<file path="config.mk">
export PLATFORM = ihp-sg13g2
export DESIGN_NAME = uart_tx_arbiter
export DESIGN_NICKNAME = d
export VERILOG_FILES = /design/src/rtl/uart_tx_arbiter.sv
export SDC_FILE = /design/constraint.sdc
export NUM_CORES = 1
export LEC_CHECK = 0
export ABC_AREA = 1
export BUFFER_PORTS_ARGS = -buffer_cell sg13g2_buf_2
export CAP_MARGIN = 25
export CORE_AREA = 30 30 139 109
export DETAILED_ROUTE_END_ITERATION = 6
export DIE_AREA = 0 0 169 139
export GPL_ROUTABILITY_DRIVEN = 0
export PLACE_DENSITY = 0.69
export SYNTH_ARGS = -nofsm -noshare
export SYNTH_HDL_FRONTEND = slang
export SYNTH_SLANG_ARGS = --single-unit
</file>
<file path="constraint.sdc">
create_clock -name clk -period 1.5 [get_ports clk]
set_input_delay 0.15 -clock clk [delete_from_list [all_inputs] [get_ports clk]]
set_output_delay 0.15 -clock clk [all_outputs]
set_load 0.02 [all_outputs]
</file>
<file path="src/rtl/uart_tx_arbiter.sv">
// Message-locked round-robin arbiter sharing one UART TX byte stream between two sources.
// A grant is held until the terminator byte, MAX_MSG bytes, or IDLE_TIMEOUT stalled cycles.
module uart_tx_arbiter #(
  parameter int unsigned       DATA_W       = 8,
  parameter logic [DATA_W-1:0] TERM         = 8'h0A,
  parameter int unsigned       MAX_MSG      = 256,
  parameter int unsigned       IDLE_TIMEOUT = 5000
) (
  input  logic              clk,
  input  logic              reset,
  input  logic [DATA_W-1:0] s0_data,
  input  logic              s0_valid,
  output logic              s0_ready,
  input  logic [DATA_W-1:0] s1_data,
  input  logic              s1_valid,
  output logic              s1_ready,
  output logic [DATA_W-1:0] m_data,
  output logic              m_valid,
  input  logic              m_ready,
  output logic [1:0]        grant,
  output logic              timeout
);

  localparam int unsigned BcW = $clog2(MAX_MSG + 1);
  localparam int unsigned IcW = $clog2(IDLE_TIMEOUT + 1);

  typedef enum logic [1:0] {StIdle, StLock0, StLock1} state_e;

  state_e            state_q, state_d;
  logic              rr_q, rr_d;
  logic [BcW-1:0]    byte_cnt_q, byte_cnt_d;
  logic [IcW-1:0]    idle_cnt_q, idle_cnt_d;
  logic [DATA_W-1:0] m_data_q, m_data_d;
  logic              m_valid_q, m_valid_d;
  logic [1:0]        grant_q, grant_d;
  logic              timeout_q, timeout_d;

  logic              drain_ok;
  logic              xfer;
  logic              rel;
  logic [DATA_W-1:0] xfer_data;

  always_comb begin
    state_d    = state_q;
    rr_d       = rr_q;
    byte_cnt_d = byte_cnt_q;
    idle_cnt_d = idle_cnt_q;
    m_data_d   = m_data_q;
    m_valid_d  = m_valid_q;
    timeout_d  = 1'b0;
    s0_ready   = 1'b0;
    s1_ready   = 1'b0;
    xfer       = 1'b0;
    xfer_data  = '0;
    rel        = 1'b0;
    drain_ok   = ~m_valid_q | m_ready;

    case (state_q)
      StIdle: begin
        // rr_q names the last served source; on contention the other one wins.
        if (s0_valid && (!s1_valid || rr_q)) begin
          state_d = StLock0;
        end else if (s1_valid) begin
          state_d = StLock1;
        end
      end
      StLock0: begin
        s0_ready  = drain_ok;
        xfer      = s0_valid & drain_ok;
        xfer_data = s0_data;
      end
      StLock1: begin
        s1_ready  = drain_ok;
        xfer      = s1_valid & drain_ok;
        xfer_data = s1_data;
      end
      default: state_d = StIdle;
    endcase

    if (xfer) begin
      m_data_d  = xfer_data;
      m_valid_d = 1'b1;
    end else if (m_ready) begin
      m_valid_d = 1'b0;
    end

    if (state_q != StIdle) begin
      if (xfer) begin
        idle_cnt_d = '0;
        byte_cnt_d = byte_cnt_q + BcW'(1);
        if (xfer_data == TERM || byte_cnt_q == BcW'(MAX_MSG - 1)) begin
          rel = 1'b1;
        end
      end else begin
        if (idle_cnt_q != IcW'(IDLE_TIMEOUT)) begin
          idle_cnt_d = idle_cnt_q + IcW'(1);
        end
        if (idle_cnt_d == IcW'(IDLE_TIMEOUT)) begin
          rel       = 1'b1;
          timeout_d = 1'b1;
        end
      end
      // Release does not wait for the output register to drain.
      if (rel) begin
        state_d    = StIdle;
        rr_d       = (state_q == StLock1);
        byte_cnt_d = '0;
        idle_cnt_d = '0;
      end
    end

    case (state_d)
      StLock0: grant_d = 2'b01;
      StLock1: grant_d = 2'b10;
      default: grant_d = 2'b00;
    endcase
  end

  always_ff @(posedge clk) begin
    if (reset) begin
      state_q    <= StIdle;
      rr_q       <= 1'b1;
      byte_cnt_q <= '0;
      idle_cnt_q <= '0;
      m_data_q   <= '0;
      m_valid_q  <= 1'b0;
      grant_q    <= 2'b00;
      timeout_q  <= 1'b0;
    end else begin
      state_q    <= state_d;
      rr_q       <= rr_d;
      byte_cnt_q <= byte_cnt_d;
      idle_cnt_q <= idle_cnt_d;
      m_data_q   <= m_data_d;
      m_valid_q  <= m_valid_d;
      grant_q    <= grant_d;
      timeout_q  <= timeout_d;
    end
  end

  assign m_data  = m_data_q;
  assign m_valid = m_valid_q;
  assign grant   = grant_q;
  assign timeout = timeout_q;

endmodule

</file>
Word level (Yosys, flattened, before mapping)
Cells that the tools add are included.
- add/subtract/negate cells: 2
- equal/unequal tests: 8
- multiplexer cells: 23
- bitwise logic cells: 5
- reduce and logical (&&, ||, !) cells: 12
- operators with widths (operator ; count):
    2-to-1 mux 13 bit ; 5
    2-to-1 mux 9 bit ; 2
    one-hot mux 8 bit (2 select lines) ; 1
    adder 13 x 1 -> 13 bit, second input constant ; 1
    == test 13 bit, second input constant ; 1
    inequality test 13 bit, second input constant ; 1
    adder 9 x 1 -> 9 bit, second input constant ; 1
    == test 9 x 8 -> 1 bit, second input constant ; 1
    == test 8 x 4 -> 1 bit, second input constant ; 1
    2-to-1 mux 1 bit ; 8
    2-to-1 mux 2 bit ; 4
    one-hot mux 2 bit (2 select lines) ; 2
    nonzero test 2 bit ; 3
    == test 2 x 1 -> 1 bit, second input constant ; 2
    == test 2 bit, second input constant ; 2
    AND reduction 2 bit ; 2
    OR reduction 3 bit ; 1
    AND 1 bit ; 2
    logical NOT 2 bit ; 1
    logical OR 1 bit ; 2
    inverter 1 bit ; 2
    one-hot mux 1 bit (2 select lines) ; 1
    OR reduction 2 bit ; 1
    logical AND 1 bit ; 1
    2 further kinds ; 2
- register bits after elaboration: 37
- input port bits: 21
- output and inout bits: 14
- word-level logic and storage cells: 58

Longest topological paths before layout
Gate-level depths: netlist (run 1).
- depth after elaboration: 14
- gate-level depth with buffers: 20
- depth with buffers taken out: 20

Least setup slack after synthesis (run 1)
OpenSTA, ideal clock, no wires.
- path type: reg2reg
- from: reg idle_cnt_q[0]
- to: reg byte_cnt_q[7]
- arrival: 1.391 ns
- slack: -0.013 ns
- cell stages (with the launch flop): 14
- clock period less this slack: 1.513 ns
- cells stage by stage: dfrbpq_1 -> nand2_2 -> nor3_2 -> nand4_1 -> nor2_2 -> nand2_2 -> nand2b_1 -> nand2_1 -> nor2_2 -> nand2_2 -> nand2_2 -> nand2_2 -> o21ai_1 -> nor2_1
- cells in the longest elaborated chain, start to end: 10
- elaborated cells on any way between the ends: 12
- classes of those cells: 1 x add/sub; 2 x eq/ne; 7 x mux; 2 x reduce/logical
- RTL lines (element ; RTL line ; source):
    from (decl) ; 32 ; logic [IcW-1:0] idle_cnt_q, idle_cnt_d;
    from (signal assigned) ; 133 ; idle_cnt_q <= idle_cnt_d;
    adder 13 x 1 -> 13 bit / inequality test 13 bit (equally long branches) ; 96, 95 ;
    2-to-1 mux 13 bit * ; 95 ; if (idle_cnt_q != IcW'(IDLE_TIMEOUT)) begin
    2-to-1 mux 13 bit * ; 88 ; if (xfer) begin
    2-to-1 mux 13 bit * ; 87 ; if (state_q != StIdle) begin
    == test 13 bit * ; 98 ; if (idle_cnt_d == IcW'(IDLE_TIMEOUT)) begin
    2-to-1 mux 1 bit * ; 98 ;
    2-to-1 mux 1 bit * ; 88 ;
    2-to-1 mux 1 bit * ; 87 ;
    nonzero test 2 bit (no line) ; - ;
    AND reduction 2 bit (no line) ; - ;
    to (signal assigned) ; 132 ; byte_cnt_q <= byte_cnt_d;
    to (decl) ; 31 ; logic [BcW-1:0] byte_cnt_q, byte_cnt_d;
Every way passes the cells marked *; elsewhere a longest branch is shown, timed or not. The select of a mux whose other input is x is not followed.
A chain may end at the register's enable or synchronous reset.

Worst setup path in the final report (run 1)
Same ends and word-level chain as after synthesis.

==> qor.yml, run 1 <==
status:
  status: "finished, final reports clean"
die:
  coreArea_mm2: 0.00820
  start_util_pct: 44.1
  die_area_mm2: 0.0235
  die_w_um: 169
  chipHeight_um: 139
  ios: 35
  nWellTaps: 0
  rows: 20
routing:
  vias: 1903
  drtIter0Drc: 64
  routed_wl_mm: 7.06
  wl_per_cell_um: 19.0
  drcViolationCount: 0
  postRouteAntennaNets: 0
  first_pass_iters: 4
  viasPerCell: 5.12
synthesis:
  synth_seq_area_share_pct: 50.2
  synth.distinct_cells: 21
  avgSynthCellArea_um2: 14.3
  syn-cell-area_mm2: 0.00361
  ys_top_cells_by_area: "dfrbpq_1 (50%), nand2_1 (9.6%), a21oi_1 (7.5%), inv_1 (4.4%), a22oi_1 (3.9%)"
  syn_inst: 252
  yosys_warnings: 1
  synth_top_area_share_pct: 50.2
  synth_top_cell_by_area: "dfrbpq_1"
  yosys_register_bits: 37
worst_hold_path:
  hp-class: "primary input to register"
layout:
  layout.cells.non_filler: 372
  final_cell_mix: "nand2_1 (40), buf_2 (38), tiehi (37), buf_1 (37), dfrbpq_1 (33)"
  drive_gt1_share_pct: 22.3
  antenna_cells: 0
  layout_commonest_cell: "nand2_1"
  finalNetCount: 388
  syn_to_final_growth_pct: 30.6
  final_util_pct: 57.5
  finalInstanceArea_mm2: 0.00472
clocking:
  cts_buffers: 9
  cts_sinks: 37
  cts_tree: "done"
  cts_hold_buf: 0
  root_buffer: "buf_4"
  htreeDepth: 3
  clk_pin_slew_ns: 0.04
  clockBufferDepth: 2
  clock_latency_ns: 0.23
sta:
  max_freq_ghz: 0.694
  period_needed_ns: 1.44
  finalSetupViolCount: 0
  hold_viol: 0
  rsz0062_at_grt: "yes"
  whs_ns: 0.151
  drv_slew: 0
  setup_ws_ns: 0.0595
  slew_headroom_pct: 92.4
  post-route-period-util_pct: 96.0
  drv_fanout: 0
  skew_ns: 0.00666
  tightest_slew_ns: 0.192
place:
  placed_area_mm2: 0.00436
  hpwl_mm: 5.59
  dp_cells: 342
  io_buffers: 34
  dp_slack_ns: -0.0451
power_and_ir_drop:
  peakVddDrop_mv: 5.14
  powerDensity_mw_per_mm2: 454
  power.leakage_nw: 237
global_route:
  grt_first_pass_wirelength_mm: 10.9
  track_usage_pct: 4.08
  overflow: 0
  grt_start_max_net_pins: 9
  antenna_found_initial: 0
  grt_pass1_vias: 1888
worst_setup_path:
  crit_required_ns: 1.61
  worst_setup_path_end_kind: "register"
  crit_path_max_fanout: 4
  cp.arrival_ns: 1.55
  critPathKind: "register to register"
  setup.worst_path.start_class: "register"
run:
  maxCapViolations: 0
==> routing by layer <==
metal | wire, um | track usage (%) | part of all wire (%) | vias up
Metal5 | 0 | 0 | 0 | -
Metal4 | 96 | 0 | 1.4 | 0
Metal3 | 3000 | 6.74 | 43 | 20
Metal2 | 3960 | 9.90 | 56 | 822
Metal1 | - | - | - | 1061
==> cells by family after synthesis <==
group                  count (synthesis)  share of synthesized area, %
XOR/XNOR                               4                          1.61
AO/OA/AOI/OAI                         55                          14.4
other                                  1                         0.201
flip-flops                            37                          50.2
buffers and inverters                 35                          5.57
AND/OR/NAND/NOR                      120                          28.0
==> report_power, final <==
group          total (mW)  switching [mW]  internal, mW
combinational       0.249           0.155        0.0938
sequential           1.40          0.0154          1.39
clock               0.491           0.235         0.256
==> flip-flops by register name, indices dropped and copies added (netlist names) <==
register / count
m_data: 8
rr_q: 1
state_q: 2
byte_cnt_q: 9
idle_cnt_q: 13
m_valid: 1
grant: 2
timeout: 1
==> cells in the mapped netlist <==
| master | instances |
|---|---|
| dfrbpq_1 | 37 |
| nor3_1 | 5 |
| nor2b_1 | 3 |
| a22oi_1 | 13 |
| inv_1 | 29 |
| nor2_1 | 19 |
| nand4_1 | 4 |
| nor3_2 | 2 |
| tiehi | 1 |
| nand2_2 | 7 |
| and4_1 | 1 |
| nand3_1 | 12 |
| buf_1 | 6 |
| o21ai_1 | 12 |
| xor2_1 | 2 |
| and2_1 | 4 |
| nand2b_1 | 12 |
| nand2_1 | 48 |
| a21oi_1 | 30 |
| nor2_2 | 3 |
| xnor2_1 | 2 |
==> timing repair <==
| item | 4_1_cts | 5_1_grt |
|---|---|---|
| resized for setup | 4 | 18 |
| setup buffers | 0 | 14 |
| pin swaps | 1 | 9 |
| endpoints found under the setup margin | 8 | 19 |
==> critical path: stages, from the launching register on <==
cell and delay, ns:
dfrbpq_2 0.19, nand2_2 0.06, nor3_2 0.09, buf_2 0.11, nand3_1 0.10, nand2_1 0.09
nand2_1 0.08, nor2_2 0.05, nand2_1 0.06, nor2_2 0.08, nand2_2 0.07, nand2_2 0.05
nand2_2 0.09, inv_1 0.08, a21oi_1 0.07, nor2_1 0.06
==> layout make-up <==
cell class | count | area, um^2
fillers | 463 | 3480
tie cells | 37 | 269
repair buffers | 74 | 637
inverters | 29 | 161
multi-input cells | 179 | 1660
flip-flops and latches | 37 | 1820
clock inverters | 3 | 16.3
clock buffers | 13 | 160
==> path summary, 6_finish.rpt <==
| path | endpoint | slack [ns] | cells after the start | startpoint |
|---|---|---|---|---|
| max | byte_cnt_q[7]$_SDFFE_PP0P_ | 0.06 | 15 | idle_cnt_q[0]$_SDFFE_PP0P_ |
| min | idle_cnt_q[8]$_SDFFE_PP0P_ | 0.15 | 4 | reset |
| max reg2reg | byte_cnt_q[7]$_SDFFE_PP0P_ | 0.06 | 15 | idle_cnt_q[0]$_SDFFE_PP0P_ |
| min reg2reg | byte_cnt_q[8]$_SDFFE_PP0P_ | 0.29 | 1 | byte_cnt_q[8]$_SDFFE_PP0P_ |
==> metrics by stage <==
stage | setup TNS (ns) | total power [mW]
floorplan | 0 | 1.56
global placement | 0 | 1.66
detailed placement | -0.174 | 1.66
CTS | 0 | 2.15
global route | -0.934 | 2.23
finish | 0 | 2.14
No activity file was read; power rests on OpenSTA's default activity.
==> run 2: changes to the inputs <==
--- a/config.mk
+++ b/config.mk
@@ -13,4 +13,5 @@
 export DIE_AREA = 0 0 169 139
 export GPL_ROUTABILITY_DRIVEN = 0
+export GPL_TIMING_DRIVEN = 0
 export PLACE_DENSITY = 0.69
 export SYNTH_ARGS = -nofsm -noshare
==> constraint.sdc (replaced) <==
create_clock -name clk -period 1.5 [get_ports clk]
set_input_delay 0.3 -clock clk [delete_from_list [all_inputs] [get_ports clk]]
set_output_delay 0.3 -clock clk [all_outputs]
set_load 0.02 [all_outputs]
==> run 2 against run 1 <==
  * Clock-buffer cell count is the same
  * Critical path depth grew 4
  * Total power grew 1.7%
  * Register-to-register slack lost 0.11 ns
  * Largest cell class unchanged
  * Routed wire length grew 18%
  * Flip-flop and latch count is the same
  * The flow now finishes with violations (negative setup slack)
==> qor.yml, run 2 (synthesis gave the netlist of run 1 again) <==
layout:
  final_cell_mix: "buf_1 (43), buf_2 (40), tiehi (37)"
  top_register: "idle_cnt_q"
  finalNetCount: 397
  fillerInstances: 460
  final_util_pct: 59.6
  layout_commonest_cell: "buf_1"
  drive_gt1_share_pct: 26.8
  largest_reg_flops: 13
  syn_to_final_growth_pct: 35.3
  antenna_cells: 0
  finalInstanceArea_mm2: 0.00489
power_and_ir_drop:
  powerDensity_mw_per_mm2: 446
  peakVddDrop_mv: 5.79
  power.leakage_nw: 228
die:
  chipHeight_um: 139
  ios: 35
  die_area_mm2: 0.0235
  rows: 20
  die_w_um: 169
  coreArea_mm2: 0.00820
  start_util_pct: 44.1
  nWellTaps: 0
global_route:
  antenna_found_initial: 0
  track_usage_pct: 4.82
  grt_start_max_net_pins: 9
  grt_pass1_vias: 1978
  overflow: 0
  grt_first_pass_wirelength_mm: 12.6
routing:
  wl_per_cell_um: 21.9
  drtIter0Drc: 103
  routed_wl_mm: 8.34
  vias: 1959
  postRouteAntennaNets: 0
  dr_wl_metal3_mm: 3.28
  metal4_length_um: 129
  viasPerCell: 5.14
  first_pass_iters: 4
  drcViolationCount: 0
  metal2_length_mm: 4.93
place:
  placed_area_mm2: 0.00426
  hpwl_mm: 5.87
  io_buffers: 33
clocking:
  cts_tree: "done"
  clock_latency_ns: 0.23
  cts_sinks: 37
  clk_pin_slew_ns: 0.04
  cts_hold_buf: 0
  cts_buffers: 9
  root_buffer: "buf_4"
  clockBufferDepth: 2
  htreeDepth: 3
sta:
  skew_ns: 0.00711
  drv_fanout: 0
  max_freq_ghz: 0.647
  rsz0062_at_grt: "yes"
  slew_headroom_pct: 85.6
  hold_viol: 0
  tightest_slew_ns: 0.362
  drv_slew: 0
  period_needed_ns: 1.55
  finalSetupViolCount: 14
  setup_ws_ns: -0.0461
  whs_ns: 0.229
  post-route-period-util_pct: 103
worst_hold_path:
  hp-class: "primary input to register"
  hold_start: "reset"
  hold_depth: 2
worst_setup_path:
  reg2reg_depth: 19
  crit_start: "byte_cnt_q[0]$_SDFFE_PP0P_"
  cp.arrival_ns: 1.64
  critPathKind: "register to register"
  worst_path_max_delay_cell: "dfrbpq_2"
  crit_path_max_fanout: 4
  setup.worst_path.start_class: "register"
  worst_path_dominant_cell_family: "simple AND/OR/NAND/NOR gates"
  crit_buf_inv: 7
  crit_top_cell: "inv_1"
  critical_path_cell_count: 19
  crit_chain: "nand2_1, inv_1, nand2_2, inv_1, nand2_2, inv_1, nand2_2, inv_1, nand2_2, inv_1, nand2_1, inv_2, nand2_1, nor2_2, nor2b_2, inv_1, nand2_2, a22oi_1, nor2_1"
  worst_setup_path_end_kind: "register"
  r2r-start: "byte_cnt_q[0]$_SDFFE_PP0P_"
  crit_required_ns: 1.60
  cpPeakStageDelay_ns: 0.21
status:
  failed_checks: "negative setup slack"
  status: "finished, violations left"
run:
  maxCapViolations: 0
-- run 2: changes by cell type in the layout (fill, tap and decap cells not counted), moves of 2 or more --
| cell | before | now |
|---|---|---|
| a21oi_1 | 29 | 20 |
| a21oi_2 | 1 | 10 |
| buf_1 | 37 | 43 |
| buf_2 | 38 | 40 |
| dfrbpq_1 | 33 | 31 |
| dfrbpq_2 | 4 | 6 |
| nand2_1 | 40 | 35 |
| nand2_2 | 15 | 20 |
-- run 2: power breakdown --
group	switching, mW	internal [mW]
Combinational	0.176	0.104
Clock	0.240	0.256
Sequential	0.0160	1.39
-- run 2: metrics by stage --
step	setup slack (ns)	cells	TNS, ns	power [mW]
detailed placement	-0.448	332	-6.43	1.66
global route	-0.190	381	-2.70	2.27
CTS	-0.0249	379	-0.134	2.19
finish	-0.0461	381	-0.336	2.18
global placement	-0.278	321	-4.25	1.64
floorplan	0.000771	288	0	1.56
-- run 2: worst register-to-register path, stage by stage, from the launching register on --
cell      delay [ns]
dfrbpq_2        0.21
nand2_1         0.07
inv_1           0.05
nand2_2         0.06
inv_1           0.05
nand2_2         0.06
inv_1           0.05
nand2_2         0.06
inv_1           0.05
nand2_2         0.06
inv_1           0.04
nand2_1         0.08
inv_2           0.05
nand2_1         0.10
nor2_2          0.09
nor2b_2         0.05
inv_1           0.04
nand2_2         0.08
a22oi_1         0.12
nor2_1          0.05
-- run 2: path summary, 6_finish.rpt --
check,end,slack (ns)
worst max-delay path,grant[1]$_SDFF_PP0_,-0.05
worst min-delay path,idle_cnt_q[1]$_SDFFE_PP0P_,0.23
worst max register to register,grant[1]$_SDFF_PP0_,-0.05
worst min register to register,byte_cnt_q[7]$_SDFFE_PP0P_,0.29
-- run 2: what timing repair did --
item | CTS | global route
setup buffers | 32 | 8
gates cloned | 0 | 0
gates resized for setup | 26 | 24
endpoints found under the setup margin | 24 | 23
pin swaps | 14 | 12
-- run 2: area by class of cell --
type | count | area, um^2 | share of cell area [%]
Clock inverter | 3 | 16.3 | 0.334
Clock buffer | 13 | 160 | 3.27
Sequential cell | 37 | 1820 | 37.3
Buffer | 6 | 45.4 | 0.928
Multi-Input combinational cell | 179 | 1730 | 35.3
Timing Repair Buffer | 77 | 677 | 13.8
Inverter | 29 | 172 | 3.53
Tie cell | 37 | 269 | 5.49
-- run 2: layer usage --
layer,global-route usage [%],part of all wire (%)
Metal2,12.3,59
Metal3,7.34,39
Metal4,0.227,1.5
Metal5,0,0
==> run 3: changes to the inputs <==
MAX_ROUTING_LAYER = Metal4   (was unset)
==> run 3 against run 2 <==
  * The run still ends with negative setup slack unresolved
  * Clock-buffer cell count stayed put
  * Final cell count stayed put
  * Global-route usage is 1.9 points higher
  * Routed wire length is 0.12% higher
  * Fmax is 0.81% lower
  * Combinational power hardly changed
  * Core utilization stayed put
  * Clock power hardly changed
  * Flip-flop and latch count stayed put
  * Largest power group unchanged
  * Highest routed layer unchanged
==> qor.yml, run 3 (synthesis gave the netlist of run 1 again) <==
layout:
  finalInstanceArea_mm2: 0.00489
  final_cell_mix: "buf_1 (43), buf_2 (40), tiehi (37)"
  top_register: "idle_cnt_q"
  layout_commonest_cell: "buf_1"
  finalNetCount: 397
  drive_gt1_share_pct: 26.8
  regArea_mm2: 0.00182
  largest_reg_flops: 13
  antenna_cells: 0
  fillerInstances: 460
  layout.cells.non_filler: 381
  syn_to_final_growth_pct: 35.3
  multiInputGateArea_mm2: 0.00173
routing:
  viasPerCell: 5.19
  drtIter0Drc: 86
  drcViolationCount: 0
  first_pass_iters: 4
  metal4_length_um: 136
  vias: 1979
  routed_wl_mm: 8.35
  wl_per_cell_um: 21.9
  dr_wl_metal3_mm: 3.28
  postRouteAntennaNets: 0
  metal2_length_mm: 4.93
worst_setup_path:
  critPathKind: "register to register"
  crit_required_ns: 1.61
  cp.arrival_ns: 1.67
  worst_setup_path_end_kind: "register"
  crit_path_max_fanout: 4
  setup.worst_path.start_class: "register"
  reg2reg_depth: 19
  crit_start: "byte_cnt_q[0]$_SDFFE_PP0P_"
  reg2reg_to: "rr_q$_SDFFE_PP1P_"
  r2r_slack_ns: -0.06
  crit_end: "rr_q$_SDFFE_PP1P_"
  r2r-start: "byte_cnt_q[0]$_SDFFE_PP0P_"
clocking:
  root_buffer: "buf_4"
  cts_buffers: 9
  clockBufferDepth: 2
  clk_pin_slew_ns: 0.04
  clock_latency_ns: 0.23
  htreeDepth: 3
  cts_tree: "done"
  cts_sinks: 37
  cts_hold_buf: 0
die:
  chipHeight_um: 139
  rows: 20
  nWellTaps: 0
  start_util_pct: 44.1
  die_w_um: 169
  ios: 35
  coreArea_mm2: 0.00820
  die_area_mm2: 0.0235
sta:
  finalSetupViolCount: 12
  period_needed_ns: 1.56
  whs_ns: 0.235
  skew_ns: 0.00766
  drv_slew: 0
  max_freq_ghz: 0.642
  setup_ws_ns: -0.0587
  tightest_slew_ns: 0.363
  drv_fanout: 0
  hold_viol: 0
  rsz0062_at_grt: "yes"
  slew_headroom_pct: 85.5
  post-route-period-util_pct: 104
power_and_ir_drop:
  powerDensity_mw_per_mm2: 446
  power.leakage_nw: 228
  peakVddDrop_mv: 5.78
  total_power_mw: 2.18
place:
  placed_area_mm2: 0.00426
  dp_cells: 332
  hpwl_mm: 5.87
  io_buffers: 33
global_route:
  track_usage_pct: 6.68
  grt_pass1_vias: 2003
  grt_start_max_net_pins: 9
  grt_first_pass_wirelength_mm: 12.7
  overflow: 0
  antenna_found_initial: 0
worst_hold_path:
  hp-class: "primary input to register"
status:
  status: "finished, violations left"
  failed_checks: "negative setup slack"
run:
  maxCapViolations: 0
run 3: cell counts in the layout (fill, tap and decap cells not counted):
No cell type changed its count.
run 3: how the worst min path moves through the flow:
stage                                       endpoint  cells after the start  slack, ns                       start
after floorplan           byte_cnt_q[8]$_SDFFE_PP0P_                      1       0.26  byte_cnt_q[8]$_SDFFE_PP0P_
after global placement    byte_cnt_q[8]$_SDFFE_PP0P_                      1       0.27  byte_cnt_q[8]$_SDFFE_PP0P_
after detailed placement  byte_cnt_q[8]$_SDFFE_PP0P_                      1       0.27  byte_cnt_q[8]$_SDFFE_PP0P_
after CTS                 idle_cnt_q[1]$_SDFFE_PP0P_                      2       0.21                       reset
after global routing      idle_cnt_q[1]$_SDFFE_PP0P_                      2       0.21                       reset
final                     idle_cnt_q[1]$_SDFFE_PP0P_                      2       0.24                       reset
run 3: worst max-delay path, stage by stage, from the launching register on:
cell and delay (ns):
dfrbpq_2 0.21, nand2_1 0.07, inv_1 0.05, nand2_2 0.06, inv_1 0.05, nand2_2 0.06
inv_1 0.05, nand2_2 0.06, inv_1 0.05, nand2_2 0.06, inv_1 0.04, nand2_1 0.08
inv_2 0.05, nand2_1 0.10, nor2_2 0.08, nor2b_2 0.05, inv_1 0.04, nand2_2 0.08
o21ai_1 0.13, nand2_1 0.06
run 3: area by class of cell:
| type | instances | area share (%) |
|---|---|---|
| Clock inverter | 3 | 0.334 |
| Inverter | 29 | 3.53 |
| Buffer | 6 | 0.928 |
| Clock buffer | 13 | 3.27 |
| Tie cell | 37 | 5.49 |
| Timing Repair Buffer | 77 | 13.8 |
| Sequential cell | 37 | 37.3 |
| Multi-Input combinational cell | 179 | 35.3 |
run 3: power by group:
group | switching (mW) | internal [mW]
clock | 0.242 | 0.256
combinational | 0.175 | 0.104
sequential | 0.0160 | 1.39
run 3: metal layers:
layer,GRT usage (%),vias to the layer above,share of wire (%)
Metal4,0.227,0,1.6
Metal2,12.2,866,59
Metal5,-,-,0
Metal1,-,1083,-
Metal3,7.37,30,39
run 3: stage by stage:
step	setup slack [ns]	util, %	TNS (ns)
floorplan	0.000771	-	0
global placement	-0.278	51.0	-4.25
detailed placement	-0.448	51.9	-6.43
CTS	-0.0249	58.1	-0.134
global route	-0.190	59.6	-2.70
finish	-0.0587	59.6	-0.284
run 3: repair_timing:
action | CTS | global route
pin swaps | 14 | 12
gates cloned | 0 | 0
setup endpoints to repair | 24 | 23
gates resized for setup | 26 | 24
setup buffers | 32 | 8
